[config.mk]
export PLATFORM = ihp-sg13g2
export DESIGN_NAME = acc_arbiter
export DESIGN_NICKNAME = d
export VERILOG_FILES = /design/src/rtl/acc_arbiter.sv
export SDC_FILE = /design/constraint.sdc
export NUM_CORES = 1
export LEC_CHECK = 0
export BUFFER_PORTS_ARGS = -buffer_cell sg13g2_buf_2
export CORE_ASPECT_RATIO = 0.6
export CORE_UTILIZATION = 59
export DETAILED_ROUTE_END_ITERATION = 16
export PLACE_DENSITY_LB_ADDON = 0.15
export SLEW_MARGIN = 20
export SYNTH_ARGS = -nofsm -noshare
export SYNTH_HDL_FRONTEND = slang
export SYNTH_SLANG_ARGS = --single-unit
[constraint.sdc]
create_clock -name clk -period 6.1 [get_ports clk]
set_input_delay 0.61 -clock clk [delete_from_list [all_inputs] [get_ports clk]]
set_output_delay 0.61 -clock clk [all_outputs]
set_load 0.1 [all_outputs]
[src/rtl/acc_arbiter.sv]
// acc_arbiter: round-robin sharing of one 32-bit adder and N_ACC accumulators
// among N_CORE requesting cores. Accepted requests go through a single
// operand stage, then the add is written into the selected accumulator.
module acc_arbiter #(
    parameter int N_CORE = 4,
    parameter int N_ACC  = 2,
    parameter int IDX_W  = 1
) (
    input  logic                    clk,
    input  logic                    reset,
    input  logic                    clear,
    input  logic [N_CORE-1:0]       req_valid,
    input  logic [N_CORE*IDX_W-1:0] req_idx,
    input  logic [N_CORE*32-1:0]    req_data,
    output logic [N_CORE-1:0]       req_ready,
    output logic [N_ACC*32-1:0]     acc_data,
    output logic                    idle,
    output logic                    idx_err
);

    localparam int PTR_W = (N_CORE > 1) ? $clog2(N_CORE) : 1;

    // Round-robin pointer: the core searched first this cycle.
    logic [PTR_W-1:0] ptr_reg;
    logic [PTR_W-1:0] ptr_next;

    // Arbitration results.
    logic [PTR_W-1:0] cand [N_CORE];
    logic [N_CORE-1:0] cand_valid;
    logic              grant_any;
    logic [PTR_W-1:0]  grant_idx;
    logic              handshake;
    logic [IDX_W-1:0]  grant_req_idx;
    logic [31:0]       grant_req_data;

    // Operand stage between the handshake and the accumulator write.
    logic              s_valid_reg;
    logic [IDX_W-1:0]  s_idx_reg;
    logic [31:0]       s_data_reg;
    logic              s_in_range;

    // Accumulators and the single shared adder.
    logic [31:0]       acc_reg [N_ACC];
    logic [31:0]       acc_sel;
    logic [31:0]       add_sum;
    logic              idx_err_reg;

    // Candidate k is core (ptr + k) mod N_CORE; position 0 has highest priority.
    genvar gi;
    generate
        for (gi = 0; gi < N_CORE; gi++) begin : g_cand
            logic [PTR_W:0] sum;
            assign sum = {1'b0, ptr_reg} + (PTR_W+1)'(gi);
            assign cand[gi] = (sum >= (PTR_W+1)'(N_CORE))
                              ? PTR_W'(sum - (PTR_W+1)'(N_CORE))
                              : sum[PTR_W-1:0];
            assign cand_valid[gi] = req_valid[cand[gi]];
        end
    endgenerate

    // Pick the first valid candidate in search order.
    always_comb begin
        grant_any = 1'b0;
        grant_idx = '0;
        for (int k = N_CORE - 1; k >= 0; k--) begin
            if (cand_valid[k]) begin
                grant_any = 1'b1;
                grant_idx = cand[k];
            end
        end
    end

    // Route the granted core's index and operand into the stage.
    always_comb begin
        grant_req_idx  = '0;
        grant_req_data = '0;
        for (int c = 0; c < N_CORE; c++) begin
            if (PTR_W'(c) == grant_idx) begin
                grant_req_idx  = req_idx[c*IDX_W +: IDX_W];
                grant_req_data = req_data[c*32 +: 32];
            end
        end
    end

    // Clear blocks every grant so nothing enters a pipeline being flushed.
    assign handshake = grant_any && !clear;
    assign req_ready = handshake ? (N_CORE'(1) << grant_idx) : '0;
    assign ptr_next  = (grant_idx == PTR_W'(N_CORE - 1)) ? '0 : grant_idx + 1'b1;

    // Pointer moves just past the core that completed a handshake.
    always_ff @(posedge clk or posedge reset) begin
        if (reset) begin
            ptr_reg <= '0;
        end else if (handshake) begin
            ptr_reg <= ptr_next;
        end
    end

    // Operand stage: capture on handshake; clear drops the in-flight op.
    always_ff @(posedge clk or posedge reset) begin
        if (reset) begin
            s_valid_reg <= 1'b0;
            s_idx_reg   <= '0;
            s_data_reg  <= '0;
        end else begin
            s_valid_reg <= handshake;
            if (handshake) begin
                s_idx_reg  <= grant_req_idx;
                s_data_reg <= grant_req_data;
            end
        end
    end

    assign s_in_range = (int'(s_idx_reg) < N_ACC);

    // Select the registered accumulator feeding the shared adder.
    always_comb begin
        acc_sel = '0;
        for (int k = 0; k < N_ACC; k++) begin
            if (int'(s_idx_reg) == k) begin
                acc_sel = acc_reg[k];
            end
        end
    end

    assign add_sum = acc_sel + s_data_reg;

    // Accumulator write-back; back-to-back ops see the already-updated value.
    always_ff @(posedge clk or posedge reset) begin
        if (reset) begin
            for (int k = 0; k < N_ACC; k++) acc_reg[k] <= '0;
        end else if (clear) begin
            for (int k = 0; k < N_ACC; k++) acc_reg[k] <= '0;
        end else if (s_valid_reg && s_in_range) begin
            for (int k = 0; k < N_ACC; k++) begin
                if (int'(s_idx_reg) == k) acc_reg[k] <= add_sum;
            end
        end
    end

    // Sticky flag for an accepted op that addressed a missing accumulator.
    always_ff @(posedge clk or posedge reset) begin
        if (reset) begin
            idx_err_reg <= 1'b0;
        end else if (s_valid_reg && !s_in_range && !clear) begin
            idx_err_reg <= 1'b1;
        end
    end

    generate
        for (gi = 0; gi < N_ACC; gi++) begin : g_out
            assign acc_data[gi*32 +: 32] = acc_reg[gi];
        end
    endgenerate

    assign idle    = !s_valid_reg;
    assign idx_err = idx_err_reg;

endmodule

# Word-level counts from Yosys, hierarchy flattened
# Index checks and enable logic that the tools add are counted.
word_totals:
  regBits: 100
  in_bits: 139
  output_inout_bits: 70
  elab_cells: 72
op_classes:
  add_sub_neg: 9
  n_lt_le_gt_ge: 8
  eq_ne: 5
  shifts: 1
  n_mux: 35
  n_reduce_logical: 8
op_table:
  columns: ["operator", "n"]
  rows:
  - ["two-way mux 32 bit", 7]
  - ["two-way mux 64 bit", 2]
  - ["adder 32 bit", 1]
  - ["two-way mux 2 bit", 9]
  - ["< comparator 2 x 3 -> 1 bit (second input constant)", 4]
  - ["two-way mux 1 bit", 12]
  - [">= comparator 3 bit (second input constant)", 3]
  - ["binary-select mux 1 bit (select 2 bit)", 4]
  - ["subtractor 2 x 1 -> 2 bit (second input constant)", 4]
  - ["adder 2 x 2 -> 3 bit (second input constant)", 2]
  - ["equality test 2 bit (first input constant)", 2]
  - ["two-way mux 4 bit", 1]
  - ["AND reduction 2 bit", 2]
  - ["nonzero test 2 bit", 2]
  - ["left shift 1 x 2 -> 4 bit (first input constant)", 1]
  - ["adder 2 x 1 -> 3 bit (second input constant)", 1]
  - [">= comparator 2 x 3 -> 1 bit (second input constant)", 1]
  - ["adder 2 x 1 -> 2 bit (second input constant)", 1]
  - ["equality test 1 x 2 -> 1 bit (first input constant)", 1]
  - ["equality test 2 bit (second input constant)", 1]
  - ["logical NOT 1 bit", 2]
  - ["logical NOT 2 bit", 1]
  - ["!= test 2 bit (second input constant)", 1]
  - ["logical AND 1 bit", 1]

# Longest topological paths before layout
# Gate-level depths: netlist of run 1.
logic_depth:
  word_depth: 14
  mapped_depth: 16
  mapped_depth_nobuf: 11

# Worst setup path before layout of run 1
# Ideal clock, no wire load.
synth_path:
  path_type: "input -> output"
  from: "in req_valid[2]"
  to: "out req_ready[0]"
  t_arrival_ps: 2233
  t_required_ps: 5490
  path_slack_ps: 3257
  path_stages: 7
  cell_sequence: "nand2b_1 > a21oi_1 > a221oi_1 > buf_1 > buf_1 > buf_1 > nor3_1"
synth_via:
  elab_chain_len: 8
  word_cells_on_any_way: 19
synth_rtl:
  columns: ["item", "line_no", "text"]
  rows:
  - ["from (decl)", "12", "input logic [N_CORE-1:0] req_valid,"]
  - ["binary-select mux 1 bit (select 2 bit)", "57", "assign cand_valid[gi] = req_valid[cand[gi]];"]
  - ["two-way mux 1 bit (implied by the code)", "57", null]
  - ["two-way mux 2 bit or two-way mux 1 bit (tied branches) (4 in series)", "66", "if (cand_valid[k]) begin"]
  - ["left shift 1 x 2 -> 4 bit or logical AND 1 bit (tied branches)", "87, 86", null]
  - ["two-way mux 4 bit *", "87", "assign req_ready = handshake ? (N_CORE'(1) << grant_idx) : '0;"]
  - ["to (decl)", "15", "output logic [N_CORE-1:0] req_ready,"]
# Mark *: on every way between the ends. The rest lies on a longest branch, timed or not. The select of a mux whose other input is x is not followed.

# Worst setup path after layout of run 1
layout_path:
  from: "reg s_idx_reg"
  to: "reg acc_reg, in the netlist acc_data[55]"
layout_via:
  elab_chain_len: 5
  word_cells_on_any_way: 7
layout_rtl:
  columns: ["item", "line_no", "text"]
  rows:
  - ["from (decl)", "38", "logic [IDX_W-1:0] s_idx_reg;"]
  - ["from (signal assigned)", "108", "s_idx_reg <= grant_req_idx;"]
  - ["two-way mux 32 bit", "120", "if (int'(s_idx_reg) == k) begin"]
  - ["adder 32 bit", "126", "assign add_sum = acc_sel + s_data_reg;"]
  - ["two-way mux 32 bit", "136", "if (int'(s_idx_reg) == k) acc_reg[k] <= add_sum;"]
  - ["two-way mux 64 bit", "134", "end else if (s_valid_reg && s_in_range) begin"]
  - ["two-way mux 64 bit", "132", "end else if (clear) begin"]
  - ["to (decl)", "43", "logic [31:0] acc_reg [N_ACC];"]
# Parallel ways exist; a longest one is shown, timed or not. The select of a mux whose other input is x is not followed.
# A chain may end at the register's enable or synchronous reset.

==> reports/results.ini, run 1 <==
[min_path]
worst_hold_path_type = register to register

[routing]
detailedRoute.firstPassIterationCount = 4
routedWlPerCell_um = 30.9
route.top_layer_used = Metal5
route.detailed.vias_per_inst = 6.55
route.metal4.wl_um = 1240
routed_wl_um = 31100
metal3_wirelength_um = 14200
route.layer.metal2.wl_um = 15600
vias = 6587
drcViolationCount = 0
drt_iter0_drc = 478
route.antenna.remaining_nets = 0

[yosys]
sequential_share_of_the_synthesized_area = 0.378
yosysWarningCount = 1
yosys.area_share.simple = 0.175
prevailing_post_synth_register_cell = sg13g2_dfrbpq_1
yosys-top-cells-area = sg13g2_dfrbpq_1, sg13g2_mux4_1, sg13g2_mux2_1, sg13g2_nor2_1, sg13g2_xnor2_1
synth-seq-cells = 100
yosys.area_share.xor_xnor = 0.0615
synth_top_cell_by_area = sg13g2_dfrbpq_1
synth_cell_type_count = 39
synth_cells = 774
synth_comb_area_leader = multiplexers
synthTopCellsByCount = sg13g2_dfrbpq_1, sg13g2_nor2_1, sg13g2_mux2_1, sg13g2_o21ai_1, sg13g2_nand2_1
syn_avg_cell_area_um2 = 16.8
syn_area_um2 = 13000
synth_top_cell_area_share = 0.378
synth_compound_area_frac = 0.104
post_synth_mux_area_share = 0.220
synth_net_count = 913
post-synth-top-count-cell = sg13g2_dfrbpq_1

[timing]
finClkSkew_ns = 0.00522
max_slew_violation_count = 0
relSlewSlack = 0.711
number_of_setup_violations_in_the_final_report = 0
setup-tns-final_ns = 0
finalHoldWorstSlack_ns = 0.310
fin_crit_sh = 0.492
fmax_mhz = 333
number_of_max_fanout_violations_in_the_final_report = 1
max_slew.worst_pin.slew_ns = 0.726
grt_setup_unrepaired = false
report.final.hold_viol_count = 0
final_period_minus_worst_setup_slack_ns = 3.00

[place]
gp_routability_congestion = 0.589
dpl.hpwl_um = 25200
io_buffers = 207

[floorplan]
die_x_um = 226
core-area_um2 = 21700
total_i_o_pin_count = 209
n_tap_cell = 0
design.die.area_um2 = 33900
die-height_um = 150
std_cell_rows = 30
initial_core_util = 0.599

[critical_path]
critical_path.cell_chain = buf_1 > buf_1 > mux2_2 > or2_1 > a221oi_1 > a21oi_1 > a21o_1 > a21oi_1 > o21ai_1 > a22oi_1 > mux2_1 > nor4_1 > mux2_1
critical_path.endpoint_type = register
setup.worst_path.start_class = register
cp_slowest_cell = sg13g2_a22oi_1
data_required_time_at_the_worst_endpoint_ns = 6.28
cp_slowest_stage_delay_ns = 0.33
category_of_the_most_critical_setup_path = register to register
arrival_ns = 3.18
timing.critical_path.fanout_max = 8

[grt]
grt_max_degree = 17
grt_pass1_wl_um = 47700
grt_usage = 0.121
grt_pass1_vias = 6727
antenna_found_initial = 0
remaining_global_route_overflow = 0

[cts]
cts_tree = done
clk_root_buffer_cell = sg13g2_buf_8
holdBufCountCts = 0
clk-insertion-delay-late_ns = 0.30
htreeDepth = 4
postCtsSetupBuffers = 0
clkSinkCount = 100
cts.clk_slew.worst_paths_ns = 0.03
post_cts_resize_count = 0
cts_made_buffers = 17
cts-root-to-sink-buffers = 2

[final_layout]
antennaDiodeCount = 0
layout-drive-gt1-share = 0.251
number_of_flip_flops_under_the_largest_register_name = 64
final_nets = 1134
area_growth_pct = 19.2

[pwr]
powerDensity_nw_per_um2 = 236
power.ir.vdd_worst_mv = 8.33
leakage_nw = 508

[outcome]
outcome = finished, violations left
failed_checks = max-fanout violations

[job]
timing.max_cap.violations = 0

## metrics by stage
step	total power [W]	setup slack, ns	std cells	utilization	instance area [um2]
finish	0.00365	3.10	1005	0.714	15500
CTS	0.00364	3.14	1005	0.714	15500
detailed placement	0.00302	3.16	976	0.676	14600
global placement	0.00297	3.33	976	0.676	14600
global route	0.00382	2.90	1005	0.714	15500
floorplan	0.00272	3.26	774	-	13000
## area by class of cell
cell class / count / area (um2)
Clock inverter: 12 / 65.3
Sequential cell: 100 / 4900
Timing Repair Buffer: 267 / 2310
Clock buffer: 17 / 749
Tie cell: 1 / 7.26
Fill cell: 953 / 6200
Inverter: 28 / 152
Multi-Input combinational cell: 580 / 7280
## logic make-up (layout without fill, tap and decap cells)
family	after synthesis	count (layout)
buffers and inverters	93	324
flip-flops	100	100
AND/OR/NAND/NOR	270	270
multiplexers	119	119
other	1	1
AO/OA/AOI/OAI	136	136
XOR/XNOR	55	55
## metal layers
metal   vias up  global-route usage
Metal1     3258                   -
Metal2     3073               0.295
Metal3      249               0.199
Metal4        7             0.00416
Metal5        -                   0
## where the power goes
group | total (W) | internal (W) | switching, W
sequential | 0.00132 | 0.00117 | 0.000142
combinational | 0.00173 | 0.000651 | 0.00108
clock | 0.000606 | 0.000398 | 0.000207
total | 0.00365 | 0.00222 | 0.00143
## worst max-delay path: cells and delay by family, from the launching register on
| family | cells | cell delay [ns] |
|---|---|---|
| AO/OA/AOI/OAI | 6 | 1.14 |
| AND/OR/NAND/NOR | 2 | 0.34 |
| buffers and inverters | 2 | 0.45 |
| flip-flops | 1 | 0.25 |
| multiplexers | 3 | 0.71 |
## cell usage in the layout (no fill, tap or decap), drive strengths merged, types with 3 or more instances in the layout
cell	n
a21o	9
a21oi	40
a221oi	11
a22oi	11
and2	34
and3	3
buf	284
dfrbpq	100
inv	40
mux2	86
mux4	33
nand2	60
nand2b	11
nand3	15
nor2	90
nor2b	9
nor3	18
nor4	5
o21ai	65
or2	17
or4	3
xnor2	41
xor2	14
## worst paths after layout
path / start / endpoint / slack (ns) / cells after the start
min in group asynchronous: reset / acc_data[61] / 0.68 / 2
worst max-delay path: s_idx_reg / acc_data[55] / 3.10 / 13
worst min register to register: acc_data[46] / acc_data[46] / 0.31 / 2
worst min-delay path: acc_data[46] / acc_data[46] / 0.31 / 2
max in group asynchronous: reset / s_data_reg[16] / 4.18 / 7
worst max register to register: s_idx_reg / acc_data[55] / 3.10 / 13
(Power assumes the default switching activity.)
==> inputs of run 2 (changes only) <==
--- a/config.mk
+++ b/config.mk
@@ -7,7 +7,7 @@
 export LEC_CHECK = 0
 export BUFFER_PORTS_ARGS = -buffer_cell sg13g2_buf_2
 export CORE_ASPECT_RATIO = 0.6
-export CORE_UTILIZATION = 59
+export CORE_UTILIZATION = 50
 export DETAILED_ROUTE_END_ITERATION = 16
 export PLACE_DENSITY_LB_ADDON = 0.15
 export SLEW_MARGIN = 20
==> constraint.sdc (replaced) <==
create_clock -name clk -period 2.5 [get_ports clk]
set_input_delay 0.25 -clock clk [delete_from_list [all_inputs] [get_ports clk]]
set_output_delay 0.25 -clock clk [all_outputs]
set_load 0.1 [all_outputs]
==> reports/results.ini, run 2 (synthesis results as in run 1) <==
[place]
gp_routability_congestion = 0.602  ; was 0.589
placedInstanceArea_um2 = 14900  ; was 14,600 um2
io_buffers = 207  ; unchanged
dpl.hpwl_um = 25000  ; was 25,200 um
dpl.cell_count = 992  ; was 976

[grt]
grt_pass1_wl_um = 47200  ; was 47,700 um
grt_max_degree = 17  ; unchanged
grt_usage = 0.104  ; was 0.121
antenna_found_initial = 0  ; unchanged
grt_pass1_vias = 6910  ; was 6,727
remaining_global_route_overflow = 0  ; unchanged

[final_layout]
multi_input_comb_area_um2 = 7280  ; about the same
antennaDiodeCount = 0  ; unchanged
final_nets = 1163  ; was 1,134
number_of_flip_flops_under_the_largest_register_name = 64  ; unchanged
finalNonFillerCells = 1034  ; was 1,005
area_growth_pct = 22.0  ; was 19.2%
finish.instance_area_um2 = 15800  ; was 15,500 um2
fill_cells = 1308  ; was 953
ff_latch_area_um2 = 4900  ; unchanged
layout-drive-gt1-share = 0.263  ; was 0.251
final_common_cell = sg13g2_buf_2  ; unchanged
layout.cells.most_common_list = sg13g2_buf_2, sg13g2_dfrbpq_1, sg13g2_nor2_1  ; unchanged

[routing]
vias = 6334  ; was 6,587
route.detailed.vias_per_inst = 6.13  ; was 6.55
detailedRoute.firstPassIterationCount = 4  ; unchanged
routed_wl_um = 30700  ; was 31,100 um
drcViolationCount = 0  ; unchanged
routedWlPerCell_um = 29.7  ; was 30.9 um
drt_iter0_drc = 354  ; was 478
route.antenna.remaining_nets = 0  ; unchanged

[outcome]
failed_checks = max-fanout violations  ; unchanged
outcome = finished, violations left  ; unchanged

[timing]
relSlewSlack = 0.723  ; was 0.711
fmax_mhz = 426  ; was 333 MHz
max_slew_violation_count = 0  ; unchanged
final_period_minus_worst_setup_slack_ns = 2.35  ; was 3.00 ns
fin_crit_sh = 0.938  ; was 0.492
max_slew.worst_pin.slew_ns = 0.695  ; was 0.726 ns
finClkSkew_ns = 0.00613  ; was 0.00522 ns
setup-tns-final_ns = 0  ; unchanged
number_of_max_fanout_violations_in_the_final_report = 1  ; unchanged
number_of_setup_violations_in_the_final_report = 0  ; unchanged
report.final.hold_viol_count = 0  ; unchanged

[cts]
holdBufCountCts = 0  ; unchanged
clk-insertion-delay-late_ns = 0.30  ; about the same
cts_tree = done  ; unchanged
htreeDepth = 4  ; unchanged
clkSinkCount = 100  ; unchanged
cts_made_buffers = 17  ; unchanged
cts-root-to-sink-buffers = 2  ; unchanged
cts.clk_slew.worst_paths_ns = 0.03  ; about the same
clk_root_buffer_cell = sg13g2_buf_8  ; unchanged

[critical_path]
critical_path.endpoint_type = register  ; unchanged
data_required_time_at_the_worst_endpoint_ns = 2.68  ; was 6.28 ns
arrival_ns = 2.53  ; was 3.18 ns
category_of_the_most_critical_setup_path = register to register  ; unchanged
reg2reg_setup_slack_ns = 0.15  ; was 3.10 ns
timing.critical_path.fanout_max = 7  ; was 8
setup.worst_path.start_class = register  ; unchanged

[floorplan]
die-height_um = 160  ; was 150 um
core-area_um2 = 25100  ; was 21,700 um2
n_tap_cell = 0  ; unchanged
initial_core_util = 0.517  ; was 0.599
die_x_um = 243  ; was 226 um
std_cell_rows = 32  ; was 30
design.die.area_um2 = 38800  ; was 33,900 um2
total_i_o_pin_count = 209  ; unchanged

[min_path]
worst_hold_path_type = input port to register  ; was register to register

[pwr]
powerDensity_nw_per_um2 = 568  ; was 236 nW/um2
power.ir.vdd_worst_mv = 11.7  ; was 8.33 mV
fin_total_pwr_w = 0.00899  ; was 0.00365 W
leakage_nw = 679  ; was 508 nW

[job]
timing.max_cap.violations = 0  ; unchanged

## run 2: power by group
part / total [W] / switching (W) / internal (W)
sequential: 0.00320 / 0.000335 / 0.00286
combinational: 0.00432 / 0.00264 / 0.00168
clock: 0.00147 / 0.000501 / 0.000972
total: 0.00899 / 0.00348 / 0.00551
## run 2: through the flow
stage	worst slack [ns]	hold slack (ns)	util
5_1_grt	-0.0148	0.259	0.631
6_report	0.154	0.286	0.631
4_1_cts	0.00732	0.261	0.626
3_5_place_dp	0.0184	0.302	0.593
2_1_floorplan	0.182	0.281	-
3_3_place_gp	0.0738	0.294	0.593
## run 2: final timing paths
path	from	endpoint	cells past startpoint
min in group asynchronous	reset	acc_data[2]	2
max in group asynchronous	reset	acc_data[21]	5
setup reg to reg	s_idx_reg	acc_data[31]	14
hold reg to reg	acc_data[46]	acc_data[46]	2
setup / recovery	s_idx_reg	acc_data[31]	14
hold / removal	req_data[26]	s_data_reg[26]	3
## run 2: what timing repair did
item / CTS / global route
setup endpoints to repair: 2 / 14
pin swaps: 2 / 7
resized for setup: 0 / 8
setup buffers: 1 / 12
## run 2: metal layers
layer | track usage | vias up | routed length (um)
Metal4 | 0.00178 | 2 | 588
Metal2 | 0.223 | 2943 | 14400
Metal3 | 0.193 | 87 | 15700
Metal5 | 0 | - | 3
Metal1 | - | 3302 | -
## run 2: final cells by class
type | instances | share of cell area
flip-flops and latches | 100 | 0.310
clock buffers | 17 | 0.0473
multi-input cells | 580 | 0.460
repair buffers | 296 | 0.169
clock inverters | 12 | 0.00413
inverters | 28 | 0.00963
tie cells | 1 | 0.000459
## run 2: worst max-delay path, stage by stage, from the launching register on
cell and delay (ns):
sg13g2_dfrbpq_1 0.21, sg13g2_buf_4 0.14, sg13g2_buf_4 0.14, sg13g2_buf_4 0.13, sg13g2_mux2_2 0.21, sg13g2_nand2b_1 0.13
sg13g2_o21ai_1 0.11, sg13g2_a22oi_1 0.11, sg13g2_o21ai_1 0.18, sg13g2_a221oi_1 0.12, sg13g2_buf_2 0.12, sg13g2_or4_1 0.21
sg13g2_a22oi_1 0.10, sg13g2_mux2_1 0.18, sg13g2_mux2_1 0.13
==> inputs of run 3 (changes only) <==
--- a/config.mk
+++ b/config.mk
@@ -6,8 +6,11 @@
 export NUM_CORES = 1
 export LEC_CHECK = 0
 export BUFFER_PORTS_ARGS = -buffer_cell sg13g2_buf_2
+export CELL_PAD_IN_SITES_DETAIL_PLACEMENT = 0
+export CELL_PAD_IN_SITES_GLOBAL_PLACEMENT = 2
 export CORE_ASPECT_RATIO = 0.6
-export CORE_UTILIZATION = 50
+export CORE_UTILIZATION = 33
+export CTS_BUF_LIST = sg13g2_buf_8
 export DETAILED_ROUTE_END_ITERATION = 16
 export PLACE_DENSITY_LB_ADDON = 0.15
 export SLEW_MARGIN = 20
==> reports/results.ini, run 3 (synthesis results as in run 1) <==
[outcome]
outcome = finished, violations left  ; unchanged
failed_checks = max-fanout violations  ; unchanged

[floorplan]
initial_core_util = 0.336  ; was 0.517
design.die.area_um2 = 54900  ; was 38,800 um2
die_x_um = 291  ; was 243 um
std_cell_rows = 40  ; was 32
total_i_o_pin_count = 209  ; unchanged
n_tap_cell = 0  ; unchanged
core-area_um2 = 38600  ; was 25,100 um2
die-height_um = 189  ; was 160 um

[cts]
clkSinkCount = 100  ; unchanged
cts.clk_slew.worst_paths_ns = 0.04  ; was 0.03 ns
cts_tree = done  ; unchanged
cts-root-to-sink-buffers = 2  ; unchanged
htreeDepth = 4  ; unchanged
cts_made_buffers = 17  ; unchanged
clk-insertion-delay-late_ns = 0.24  ; was 0.30 ns
clk_root_buffer_cell = sg13g2_buf_8  ; unchanged

[timing]
relSlewSlack = 0.778  ; was 0.723
fin_crit_sh = 0.937  ; was 0.938
max_slew_violation_count = 0  ; unchanged
grt_setup_unrepaired = false
number_of_setup_violations_in_the_final_report = 0  ; unchanged
finalHoldWorstSlack_ns = 0.308  ; was 0.286 ns
report.final.hold_viol_count = 0  ; unchanged
max_slew.worst_pin.slew_ns = 0.556  ; was 0.695 ns
fmax_mhz = 427  ; was 426 MHz
finClkSkew_ns = 0.00517  ; was 0.00613 ns
number_of_max_fanout_violations_in_the_final_report = 1  ; unchanged
final_period_minus_worst_setup_slack_ns = 2.34  ; was 2.35 ns
setup-tns-final_ns = 0  ; unchanged

[final_layout]
finish.instance_area_um2 = 15500  ; was 15,800 um2
final_common_cell = sg13g2_buf_2  ; unchanged
layout.cells.most_common_list = sg13g2_buf_2, sg13g2_dfrbpq_1, sg13g2_nor2_1  ; unchanged
number_of_flip_flops_under_the_largest_register_name = 64  ; unchanged
antennaDiodeCount = 0  ; unchanged
area_growth_pct = 19.8  ; was 22.0%
fill_cells = 2462  ; was 1,308
final_nets = 1162  ; was 1,163
layout.core_utilization = 0.403  ; was 0.631
finalNonFillerCells = 1033  ; was 1,034
layout-drive-gt1-share = 0.266  ; was 0.263

[critical_path]
setup.worst_path.start_class = register  ; unchanged
crit-reg2reg-capture = acc_data[23]  ; was acc_data[31]
category_of_the_most_critical_setup_path = register to register  ; unchanged
cp_slowest_stage_delay_ns = 0.24  ; was 0.21 ns
data_required_time_at_the_worst_endpoint_ns = 2.62  ; was 2.68 ns
critical_path.endpoint_type = register  ; unchanged
rr_worst_depth = 14  ; unchanged
critical_path.reg2reg.startpoint = s_idx_reg  ; unchanged
critical_path.cell_chain = buf_8 > buf_2 > mux2_2 > a221oi_1 > buf_2 > o21ai_1 > a21o_2 > a21oi_1 > o21ai_1 > a22oi_1 > buf_1 > mux2_1 > nand4_1 > mux2_1  ; was buf_4 > buf_4 > buf_4 > mux2_2 > nand2b_1 > o21ai_1 > a22oi_1 > o21ai_1 > a221oi_1 > buf_2 > or4_1 > a22oi_1 > mux2_1 > mux2_1
arrival_ns = 2.46  ; was 2.53 ns
reg2reg_setup_slack_ns = 0.16  ; was 0.15 ns
timing.critical_path.fanout_max = 8  ; was 7
cp_slowest_cell = sg13g2_mux2_2  ; was sg13g2_dfrbpq_1

[min_path]
worst_hold_startpoint = acc_data[52]  ; was req_data[26]
worst_hold_path_type = register to register  ; was input port to register
min_path_cells = 2  ; was 3
worstHoldEndpoint = acc_data[52]  ; was s_data_reg[26]

[pwr]
power.share.sequential = 0.375  ; was 0.355
swShare = 0.407  ; was 0.387
powerDensity_nw_per_um2 = 549  ; was 568 nW/um2
power_switching_w = 0.00348  ; about the same
p_int_w = 0.00506  ; was 0.00551 W
power.ir.vdd_worst_mv = 6.82  ; was 11.7 mV
p_clk_frac = 0.114  ; was 0.164
comb_power_share = 0.511  ; was 0.481
leakage_nw = 1520  ; was 679 nW

[routing]
detailedRoute.firstPassIterationCount = 4  ; unchanged
drcViolationCount = 0  ; unchanged
route.detailed.vias_per_inst = 6.09  ; was 6.13
routed_wl_um = 33900  ; was 30,700 um
route.antenna.remaining_nets = 0  ; unchanged
drt_iter0_drc = 291  ; was 354
vias = 6294  ; was 6,334
routedWlPerCell_um = 32.8  ; was 29.7 um

[place]
gp_routability_congestion = 0.575  ; was 0.602
dpl.hpwl_um = 28100  ; was 25,000 um
placedInstanceArea_um2 = 15000  ; was 14,900 um2
dpl.cell_count = 996  ; was 992
io_buffers = 207  ; unchanged

[grt]
grt_usage = 0.0803  ; was 0.104
remaining_global_route_overflow = 0  ; unchanged
grt_pass1_wl_um = 50400  ; was 47,200 um
grt_pass1_vias = 6950  ; was 6,910
grt_max_degree = 17  ; unchanged
antenna_found_initial = 0  ; unchanged

[job]
timing.max_cap.violations = 0  ; unchanged

run 3: cell types whose count changed in the layout (fill, tap and decap cells not counted), sizes merged:
cell / change
buf: -1
run 3: per-layer routing:
layer | track usage | wire [um]
Metal2 | 0.158 | 15300
Metal3 | 0.162 | 18600
Metal4 | 0 | 60
Metal5 | 0 | 0
run 3: cell type report:
type / count / area [um2] / share of cell area
timing repair buffer: 295 / 2730 / 0.176
tie: 1 / 7.26 / 0.000467
sequential: 100 / 4900 / 0.315
multi-input combinational: 580 / 7290 / 0.469
clock inverter: 12 / 65.3 / 0.00420
inverter: 28 / 152 / 0.00980
clock buffer: 17 / 401 / 0.0258
run 3: worst max-delay path: cells and delay by family (launching register included):
kind / cells / cell delay (ns)
AO/OA/AOI/OAI: 6 / 0.82
multiplexers: 3 / 0.54
buffers and inverters: 4 / 0.53
flip-flops: 1 / 0.21
AND/OR/NAND/NOR: 1 / 0.13
run 3: power groups by stage:
stage	registers [W]	logic [W]	clock network, W
2_1_floorplan	0.00413	0.00250	0
3_3_place_gp	0.00325	0.00434	0
3_5_place_dp	0.00324	0.00432	0
4_1_cts	0.00322	0.00434	0.000995
5_1_grt	0.00327	0.00470	0.00106
6_report	0.00320	0.00436	0.000972
run 3: timing repair:
item                                   in CTS  in global routing
setup buffers                               3                  5
endpoints found under the hold margin       0                  0
resized for setup                           0                  9
pin swaps                                   2                  6
setup endpoints to repair                   2                 17
hold buffers                                0                  0
run 3: how the worst max path moves through the flow:
stage | startpoint | cells after the start | end | slack (ns)
global route | s_idx_reg | 14 | acc_data[23] | 0.0004
finish | s_idx_reg | 14 | acc_data[23] | 0.16
CTS | s_idx_reg | 13 | acc_data[23] | 0.05
global placement | s_idx_reg | 13 | acc_data[63] | 0.07
detailed placement | s_idx_reg | 13 | acc_data[31] | -0.02
floorplan | acc_data[12] | 14 | acc_data[31] | 0.18
run 3: per-stage QoR:
stage | worst slack, ns | power (W)
after detailed placement | -0.0190 | 0.00755
final | 0.157 | 0.00854
after global routing | 0.000435 | 0.00903
after floorplan | 0.182 | 0.00663
after CTS | 0.0518 | 0.00855
after global placement | 0.0694 | 0.00759
